File: src/rtl/sid_bus_if.sv
// sid_bus_if: host bus interface for the SID register file.
//
// Takes one host access at a time and runs it as a short sequence:
// IDLE -> WRITE or READ -> ACK -> RELEASE -> IDLE.
// It also keeps the data-bus latch, which clears to 0x00 after
// DECAY_CYCLES clkEn ticks with no bus access.
//
// Ports
//   clk            master clock; all state changes on its rising edge
//   iRst           synchronous, active-high reset
//   clkEn          1 MHz tick, one clk wide; drives only the decay counter
//   iReq           host request; held high until oAck, then dropped
//   iRW            1 = read, 0 = write; sampled with iReq
//   iA[4:0]        register address; sampled with iReq
//   iD[7:0]        write data; sampled with iReq
//   oAck           one-cycle access-complete pulse
//   oD[7:0]        read data; valid from oAck until the next read completes
//   oWE            one-cycle register-file write strobe
//   oAddr[4:0]     register-file address; stable until the next write is accepted
//   oDataW[7:0]    register-file write data; same stability as oAddr
//   iPotX/iPotY/iOsc3/iEnv3[7:0]  read sources for 0x19..0x1C
//
// state   | meaning
// IDLE    | waiting for iReq; samples iRW/iA/iD when it is seen
// WRITE   | oWE pulse, bus latch loaded with the write data
// READ    | oD loaded from the read mux
// ACK     | oAck pulse
// RELEASE | waiting for the host to drop iReq

module sid_bus_if #(
  parameter int DECAY_CYCLES = 2048
) (
  input  logic       clk,
  input  logic       iRst,
  input  logic       clkEn,
  input  logic       iReq,
  input  logic       iRW,
  input  logic [4:0] iA,
  input  logic [7:0] iD,
  output logic       oAck,
  output logic [7:0] oD,
  output logic       oWE,
  output logic [4:0] oAddr,
  output logic [7:0] oDataW,
  input  logic [7:0] iPotX,
  input  logic [7:0] iPotY,
  input  logic [7:0] iOsc3,
  input  logic [7:0] iEnv3
);

  localparam logic [15:0] DECAY_TC = 16'(DECAY_CYCLES);

  typedef enum logic [2:0] {
    S_IDLE,
    S_WRITE,
    S_READ,
    S_ACK,
    S_RELEASE
  } state_t;

  state_t      state, state_nx;
  logic [4:0]  addr_q;
  logic [7:0]  bus_latch;
  logic [15:0] decay_cnt;
  logic [7:0]  rd_mux;
  logic        rd_live;

  // Only the four live read sources refresh the bus latch; every other
  // address returns whatever is still on the bus.
  always_comb begin
    rd_mux  = bus_latch;
    rd_live = 1'b1;
    case (addr_q)
      5'h19:   rd_mux = iPotX;
      5'h1A:   rd_mux = iPotY;
      5'h1B:   rd_mux = iOsc3;
      5'h1C:   rd_mux = iEnv3;
      default: rd_live = 1'b0;
    endcase
  end

  always_comb begin
    state_nx = state;
    oWE      = 1'b0;
    oAck     = 1'b0;
    case (state)
      S_IDLE: begin
        if (iReq) state_nx = iRW ? S_READ : S_WRITE;
      end
      S_WRITE: begin
        oWE      = 1'b1;
        state_nx = S_ACK;
      end
      S_READ: begin
        state_nx = S_ACK;
      end
      S_ACK: begin
        oAck     = 1'b1;
        state_nx = S_RELEASE;
      end
      S_RELEASE: begin
        if (!iReq) state_nx = S_IDLE;
      end
      default: state_nx = S_IDLE;
    endcase
    // Reset aborts the access in flight: the strobes are suppressed in the
    // very cycle reset is asserted, not one cycle later.
    if (iRst) begin
      oWE  = 1'b0;
      oAck = 1'b0;
    end
  end

  always_ff @(posedge clk) begin
    if (iRst) begin
      state     <= S_IDLE;
      addr_q    <= '0;
      oD        <= '0;
      oAddr     <= '0;
      oDataW    <= '0;
      bus_latch <= '0;
      decay_cnt <= '0;
    end else begin
      state <= state_nx;

      // oAddr/oDataW are only touched when a write is accepted, so they
      // stay stable across reads and idle periods.
      if (state == S_IDLE && iReq) begin
        addr_q <= iA;
        if (!iRW) begin
          oAddr  <= iA;
          oDataW <= iD;
        end
      end

      if (state == S_READ) oD <= rd_mux;

      // A bus access beats both the clkEn increment and decay.
      if (state == S_WRITE) begin
        bus_latch <= oDataW;
        decay_cnt <= '0;
      end else if (state == S_READ) begin
        if (rd_live) bus_latch <= rd_mux;
        decay_cnt <= '0;
      end else if (clkEn && decay_cnt != DECAY_TC) begin
        decay_cnt <= decay_cnt + 16'd1;
        if (decay_cnt + 16'd1 == DECAY_TC) bus_latch <= '0;
      end
    end
  end

endmodule

File: config.mk
export PLATFORM = ihp-sg13g2
export DESIGN_NAME = sid_bus_if
export DESIGN_NICKNAME = d
export VERILOG_FILES = /design/src/rtl/sid_bus_if.sv
export SDC_FILE = /design/constraint.sdc
export NUM_CORES = 1
export LEC_CHECK = 0
export BUFFER_PORTS_ARGS = -buffer_cell sg13g2_buf_2
export CORE_MARGIN = 22
export CORE_UTILIZATION = 30
export DETAILED_ROUTE_END_ITERATION = 7
export GPL_TIMING_DRIVEN = 0
export PLACE_DENSITY = 0.54
export SLEW_MARGIN = 0
export SYNTH_ARGS = -nofsm -noshare
export SYNTH_HDL_FRONTEND = slang
export SYNTH_SLANG_ARGS = --single-unit
File: constraint.sdc
create_clock -name clk -period 1.8 [get_ports clk]
set_input_delay 0.18 -clock clk [delete_from_list [all_inputs] [get_ports clk]]
set_output_delay 0.18 -clock clk [all_outputs]
set_load 0.01 [all_outputs]
==> metrics.txt, run 1 <==
worst min path class in2reg; largest net degree at the start of global routing 9; Post-Syn Area 5490 µm²; CP Data Required Time 1910 ps; flip-flop and latch area 2600 µm²; max-fanout violation count 0; grt ovf 0; DIE WIDTH 179 µm; Final Skew 14.9 ps; Detailed Route WL 13.3 mm; status finished, final reports clean; hpwl dp 10.8 mm; # resized after CTS 0; drt wl/cell 26.0 µm; Placer Congestion 0.505; Via density 5.51; R2R cell count 9; Hold Crit Depth 3; final setup violation count 0; DR iter-0 viols 71; Final Non-Filler Cells 512; post-route antenna net violation count 0; area delta synth->final 23.3%; Final Cycle Share 0.909; max_cap viols 0; Final Hold Fails 0; commonest cells after routing, fill and taps aside buf_2, dfrbpq_1, tiehi; Fmax 611 MHz; fin. max-slew vios 0; Cell Pwr Density 402 nW/µm²; Slew HR 0.818; setup_tns 0 ps; Num CTS Buffers 9; Worst Path Arrival 1750 ps; H-tree levels 3; area of the multi-input gates 2660 µm²; die area 32100 µm²; hold_buf cts 0; Avg Inst Size Synth 15.2 µm²; proportion of layout cells with a drive suffix above 1 0.164; vias in the first global route 2932; clk root buf buf_4; gr usage total 0.0578; cell count after placement 500; final core occ 0.379; sequential area share after synthesis 0.473; Final nets 561; unrepaired setup endpoints after global routing false; worst vdd ir 6.93 mV; via count 2822; first-pass GRT wire length 20.3 mm; post-route minimum period 1640 ps; tap cells 0; First-pass DRT Iterations 4; core box area 17800 µm²; Die H 179 µm; Crit Path Class reg2reg; Cell variety after synth 28; deepest clock path buffer count 2; Worst Tran Pin Value 456 ps; synthesized flop and latch total 53; n_diodes 0; Worst-Skew Late Latency 240 ps; CP Launch Type flop; Rows 35; P_leak 708 nW; Ports 73; Post-Synthesis Cells 362; Setup Buffers After CTS 0; CTS tree built; most common cell after layout, fill and taps aside buf_2; Starting Density 0.308; Worst Setup End Kind flop; # clock sinks 53; initial antenna violation count 0; Clock transition at path regs 60 ps; Synthesis Warnings 1; I/O Buffers 71; crit-path max FO 8; drt drc 0; FILL cells 1195
## cells in the mapped netlist
master | n | share of area
a21o_1 | 7 | 0.016
a21oi_1 | 35 | 0.058
a221oi_1 | 7 | 0.019
a22oi_1 | 10 | 0.020
and2_1 | 10 | 0.017
buf_1 | 21 | 0.028
dfrbpq_1 | 53 | 0.47
inv_1 | 13 | 0.013
mux2_1 | 13 | 0.043
nand2_1 | 45 | 0.059
nand2b_1 | 3 | 0.0050
nand3_1 | 34 | 0.056
nand3b_1 | 2 | 0.0046
nand4_1 | 4 | 0.0079
nor2_1 | 42 | 0.056
nor2_2 | 1 | 0.0020
nor2b_1 | 5 | 0.0083
nor3_1 | 3 | 0.0050
nor4_1 | 3 | 0.0059
nor4_2 | 1 | 0.0040
o21ai_1 | 28 | 0.046
or2_1 | 2 | 0.0033
or3_1 | 2 | 0.0046
or3_2 | 1 | 0.0026
or4_2 | 1 | 0.0030
tiehi | 1 | 0.0013
xnor2_1 | 7 | 0.019
xor2_1 | 8 | 0.021
## cells by family after synthesis
kind of cell / after synthesis / synth area share
simple gates: 159 / 0.244
xor+xnor: 15 / 0.0397
compound gates: 87 / 0.159
buf+inv: 34 / 0.0407
other cells: 1 / 0.00132
flops: 53 / 0.473
mux: 13 / 0.0430
## routing by layer
metal | up-vias | GRT usage | wire length (µm)
Metal2 | 1249 | 0.145 | 7290
Metal4 | 0 | 0 | 150
Metal1 | 1545 | - | -
Metal3 | 28 | 0.0919 | 5890
Metal5 | - | 0 | 0
## final timing paths
check / from / to / slack (ps)
worst min register to register: oAddr[2]$_SDFFE_PP0P_ / oAddr[2]$_SDFFE_PP0P_ / 300
worst max-delay path: state[2]$_SDFFE_PP0P_ / oDataW[3]$_SDFFE_PP0P_ / 160
worst min-delay path: iD[5] / oDataW[5]$_SDFFE_PP0P_ / 110
worst max register to register: state[2]$_SDFFE_PP0P_ / oDataW[3]$_SDFFE_PP0P_ / 160
## worst max-delay path, cell delays in order (launching register included)
cell	delay [ps]
dfrbpq_1	230
inv_1	100
buf_1	200
nand3_1	100
buf_1	170
nor2_1	170
buf_1	160
buf_1	210
nand2_1	100
a21oi_1	70
## final cells by class
class / instances / share of cell area
Tie cell: 53 / 0.0568
Buffer: 21 / 0.0225
Sequential cell: 53 / 0.384
Timing Repair Buffer: 86 / 0.111
Clock buffer: 9 / 0.0193
Clock inverter: 3 / 0.00241
Inverter: 13 / 0.0105
Multi-Input combinational cell: 274 / 0.394
## report_power, final
group          internal (W)  switching [W]
combinational      0.000204       0.000290
sequential          0.00172      0.0000491
clock              0.000190       0.000271
## metrics by stage
step,hold WS [ps],worst slack (ps),instance area (µm²),power (W)
2_1_floorplan,286,508,5870,0.00209
4_1_cts,93.2,160,6770,0.00274
6_report,109,163,6770,0.00272
3_5_place_dp,295,193,6620,0.00228
5_1_grt,93.5,4.81,6770,0.00284
3_3_place_gp,288,267,6510,0.00226
## state kept, by name, indices dropped and copies added (netlist names)
| name | flops |
|---|---|
| decay_cnt | 16 |
| bus_latch | 8 |
| oD | 8 |
| oDataW | 8 |
| addr_q | 5 |
| oAddr | 5 |
| state | 3 |
(Power assumes the default switching activity.)
==> run 2: changes to the inputs <==
Settings changed: MAX_ROUTING_LAYER set to Metal4.
==> run 2 against run 1 <==
  * Combinational power about the same
  * Critical path depth unchanged
  * Flip-flop and latch count unchanged
  * First-iteration DRC count increased by 23%
  * Clock skew decreased by 3.1 ps
  * Non-clock buffer count unchanged
  * Power decreased by 0.16%
  * Final area unchanged
  * Global-route usage increased by 2.3 points
  * Largest cell class unchanged
==> metrics.txt, run 2 (synthesized netlist as in run 1, its figures left out) <==
# clock sinks 53; Setup Buffers After CTS 0; worst vdd ir 6.85 mV; setup_tns 0 ps; Worst-Skew Late Latency 240 ps; Slew HR 0.819; Final Hold Fails 0; Clock transition at path regs 60 ps; worst-path cell chain inv_1 -> buf_1 -> nand3_1 -> buf_1 -> nor2_1 -> buf_1 -> buf_1 -> nand2_1 -> a21oi_1; area of the multi-input gates 2660 µm²; Detailed Route WL 13.4 mm; First-pass DRT Iterations 4; crit-path max FO 8; Crit Path Class reg2reg; Final nets 561; area delta synth->final 23.3%; Die H 179 µm; fin. max-slew vios 0; Worst Tran Pin Value 455 ps; Num CTS Buffers 9; initial antenna violation count 0; drt drc 0; most used cell, CP buf_1; via count 2851; tap cells 0; Rows 35; hpwl dp 10.8 mm; gr usage total 0.0803; largest net degree at the start of global routing 9; worst slack at placement 193 ps; Cell Pwr Density 401 nW/µm²; Fmax 615 MHz; I/O Buffers 71; H-tree levels 3; post-route antenna net violation count 0; drt wl/cell 26.1 µm; Worst Setup End Kind flop; hold_buf cts 0; unrepaired setup endpoints after global routing false; Most flops, register decay_cnt; CTS tree built; commonest cells after routing, fill and taps aside buf_2, dfrbpq_1, tiehi; core box area 17800 µm²; max_cap viols 0; worst min path class in2reg; FILL cells 1195; Placer Congestion 0.623; Worst Path Arrival 1740 ps; DIE WIDTH 179 µm; P_leak 708 nW; # resized after CTS 0; status finished, final reports clean; cell count after placement 500; max reg flops 16; most common cell after layout, fill and taps aside buf_2; CP Launch Type flop; Final Skew 11.8 ps; proportion of layout cells with a drive suffix above 1 0.164; Starting Density 0.308; clk root buf buf_4; Area after DPL 6620 µm²; Ports 73; final setup violation count 0; Final Cycle Share 0.904; flip-flop and latch area 2600 µm²; setup slack after layout 174 ps; die area 32100 µm²; post-route minimum period 1630 ps; grt ovf 0; Final Non-Filler Cells 512; total power 0.00272 W; n_diodes 0; Final Cell Area 6770 µm²; delay of the slowest cell on the worst path 230 ps; DR iter-0 viols 87; CP Data Required Time 1910 ps; max-fanout violation count 0; vias in the first global route 2970; Via density 5.57; deepest clock path buffer count 2; critical path's slowest cell dfrbpq_1; first-pass GRT wire length 20.4 mm
[run 2: cell counts in the layout (fill, tap and decap cells not counted)]
No cell type changed its count.
[run 2: final timing paths]
kind	startpoint	to	slack, ps	cells after the start
max reg2reg	state[2]$_SDFFE_PP0P_	oAddr[4]$_SDFFE_PP0P_	170	9
min reg2reg	oAddr[2]$_SDFFE_PP0P_	oAddr[2]$_SDFFE_PP0P_	300	2
max	state[2]$_SDFFE_PP0P_	oAddr[4]$_SDFFE_PP0P_	170	9
min	iD[5]	oDataW[5]$_SDFFE_PP0P_	110	3
[run 2: final cells by class]
type / count / area share
Buffer: 21 / 0.0225
Clock buffer: 9 / 0.0193
Clock inverter: 3 / 0.00241
Inverter: 13 / 0.0105
Multi-Input combinational cell: 274 / 0.394
Sequential cell: 53 / 0.384
Tie cell: 53 / 0.0568
Timing Repair Buffer: 86 / 0.111
[run 2: layer usage]
| layer | GRT usage | vias to the layer above | wire [µm] |
|---|---|---|---|
| Metal5 | - | - | 0 |
| Metal3 | 0.0916 | 46 | 5930 |
| Metal1 | - | 1549 | - |
| Metal4 | 0 | 0 | 199 |
| Metal2 | 0.146 | 1256 | 7230 |
[run 2: report_power, final]
group / internal [W] / total (W) / switching, W
logic: 0.000204 / 0.000495 / 0.000292
registers: 0.00172 / 0.00177 / 0.0000493
clock network: 0.000190 / 0.000455 / 0.000265
total: 0.00211 / 0.00272 / 0.000606
[run 2: through the flow]
step | hold slack [ps] | utilization
finish | 107 | 0.379
detailed placement | 295 | 0.371
floorplan | 286 | -
CTS | 93.2 | 0.379
global placement | 288 | 0.365
global route | 92.6 | 0.379
[run 2: critical path: cells and delay by family, from the launching register on]
family | cells | cell delay, ps
flip-flops | 1 | 230
buffers and inverters | 5 | 830
AND/OR/NAND/NOR | 3 | 370
AO/OA/AOI/OAI | 1 | 70
==> run 3: changes to the inputs <==
Settings changed: ABC_AREA set to 1.
==> run 3 against run 2 <==
  * Highest routed layer unchanged
  * Largest cell class is now registers
  * Wire length fell by 9.5%
  * Area after synthesis fell by 3.8%
  * Sequential power barely moved
==> metrics.txt, run 3 <==
Worst-Skew Late Latency 240 ps; I/O Buffers 72; tap cells 0; deepest clock path buffer count 2; n_diodes 0; first-pass GRT wire length 19.0 mm; clk root buf buf_4; Synth area leader dfrbpq_1; sequential area share after synthesis 0.492; area delta synth->final 25.0%; DR iter-0 viols 82; worst min-delay path startpoint iRst; CP Data Required Time 1910 ps; Final Hold Fails 0; Avg Inst Size Synth 13.5 µm²; max_cap viols 0; max-fanout violation count 0; status finished, final reports clean; largest net degree at the start of global routing 9; final setup violation count 0; gr usage total 0.0753; CP Launch Type flop; synthesized flop and latch total 53; via count 2811; Fmax 593 MHz; Post-Syn Area 5280 µm²; Most flops, register decay_cnt; hpwl dp 10.2 mm; # clock sinks 53; R2R cell count 13; CTS tree built; Hold Crit Depth 2; vias in the first global route 2963; R2R Path End bus_latch[7]$_SDFFE_PP0P_; Slew HR 0.876; commonest cells after routing, fill and taps aside nand2_1, buf_2, nor2_1; Cell variety after synth 23; wire length on Metal4 362 µm; unrepaired setup endpoints after global routing false; Ports 73; Die H 177 µm; Metal3 Wirelength 4.93 mm; Cell Pwr Density 419 nW/µm²; r2r setup slk 120 ps; core box area 17000 µm²; Detailed Route WL 12.1 mm; DRT Metal2 WL 6.79 mm; proportion of layout cells with a drive suffix above 1 0.182; leading post-synthesis cells by cell area dfrbpq_1, nand2_1, nor2_1; Worst Tran Pin Value 310 ps; P_leak 662 nW; worst min path class in2reg; Synthesis Warnings 1; Fin Hold WS 92.4 ps; drt drc 0; Final Skew 6.49 ps; die area 31200 µm²; initial antenna violation count 0; Worst Path Arrival 1800 ps; setup_tns 0 ps; Final nets 592; grt ovf 0; max reg flops 16; Worst Setup End Kind flop; Hold Path End oD[0]$_SDFFE_PP0P_; post-route antenna net violation count 0; post-synth top area share 0.492; hold_buf cts 0; top routing layer used Metal4; Rows 34; Placer Congestion 0.588; Num CTS Buffers 9; total power 0.00277 W; ys flop type dfrbpq_1; most common cell in the synthesized netlist nand2_1; worst slack at placement 89.2 ps; DIE WIDTH 177 µm; Critical Path Source addr_q[0]$_SDFFE_PP0P_; most common cell after layout, fill and taps aside nand2_1; post-route minimum period 1680 ps; crit-path max FO 8; Final Cycle Share 0.936; Starting Density 0.310; Via density 5.18; Reg-to-Reg Start addr_q[0]$_SDFFE_PP0P_; First-pass DRT Iterations 4; Crit Path Class reg2reg; most instantiated cells after synthesis nand2_1, nor2_1, dfrbpq_1, inv_1, a21oi_1; setup slack after layout 115 ps; H-tree levels 3; fin. max-slew vios 0; Clock transition at path regs 50 ps; worst vdd ir 5.19 mV; drt wl/cell 22.3 µm; Post-Synthesis Cells 390
## run 3: cell count changes after synthesis, moves of 6 or more
| cell | before | now |
|---|---|---|
| and2_1 | 10 | 1 |
| nand3_1 | 34 | 28 |
| a221oi_1 | 7 | 1 |
| buf_1 | 21 | 9 |
| nor2_1 | 42 | 55 |
| xor2_1 | 8 | 0 |
| a22oi_1 | 10 | 0 |
| mux2_1 | 13 | 0 |
| a21o_1 | 7 | 0 |
| nand2_1 | 45 | 77 |
| nor3_1 | 3 | 17 |
| xnor2_1 | 7 | 0 |
| inv_1 | 13 | 44 |
## run 3: power breakdown
| part | switching, W | internal [W] |
|---|---|---|
| sequential | 0.0000436 | 0.00176 |
| combinational | 0.000297 | 0.000223 |
| clock | 0.000256 | 0.000190 |
## run 3: routing by layer
metal | track usage | vias to the layer above
Metal1 | - | 1547
Metal2 | 0.143 | 1212
Metal3 | 0.0805 | 52
Metal4 | 0.000730 | 0
Metal5 | - | -
## run 3: metrics by stage
step / utilization / cells / area, µm²
floorplan: - / 442 / 5660
global placement: 0.371 / 514 / 6310
detailed placement: 0.377 / 529 / 6420
CTS: 0.386 / 541 / 6570
global route: 0.388 / 543 / 6600
finish: 0.388 / 543 / 6600
## run 3: worst max path at each step
stage                                     end  cells past startpoint  slack (ps)
floorplan           bus_latch[0]$_SDFFE_PP0P_                      9         630
global placement    bus_latch[3]$_SDFFE_PP0P_                      9         340
detailed placement  bus_latch[7]$_SDFFE_PP0P_                     13          90
CTS                 bus_latch[7]$_SDFFE_PP0P_                     13          70
global route        bus_latch[7]$_SDFFE_PP0P_                     13           9
finish              bus_latch[7]$_SDFFE_PP0P_                     13         120
## run 3: what timing repair did
action | 4_1_cts | 5_1_grt
resized for setup | 0 | 2
endpoints found under the setup margin | 0 | 8
setup buffers | 0 | 2
## run 3: logic make-up (layout without fill, tap and decap cells)
kind of cell / after synthesis / after routing / synth area share
buf+inv: 57 / 158 / 0.0646
compound gates: 67 / 67 / 0.116
other cells: 1 / 53 / 0.00137
flops: 53 / 53 / 0.492
simple gates: 212 / 212 / 0.326
## run 3: worst max-delay path: stages, from the launching register on
cell      delay, ps
dfrbpq_1        270
inv_2            90
nand2_1          50
nor2_2           50
buf_2           120
nor2_2          150
nand3_1         190
buf_4           140
buf_1           150
nor2_1          110
nor3_1           70
nand3_1          50
nand2_1          50
nor2b_1          60
## run 3: final cells by class
class                      instances  area (µm²)
buffer                            10        79.8
inverter                          47         261
tie                               53         385
clock buffer                       9         131
fill                            1160       10400
clock inverter                     3        16.3
sequential                        53        2600
timing repair buffer              89         795
multi-input combinational        279        2340
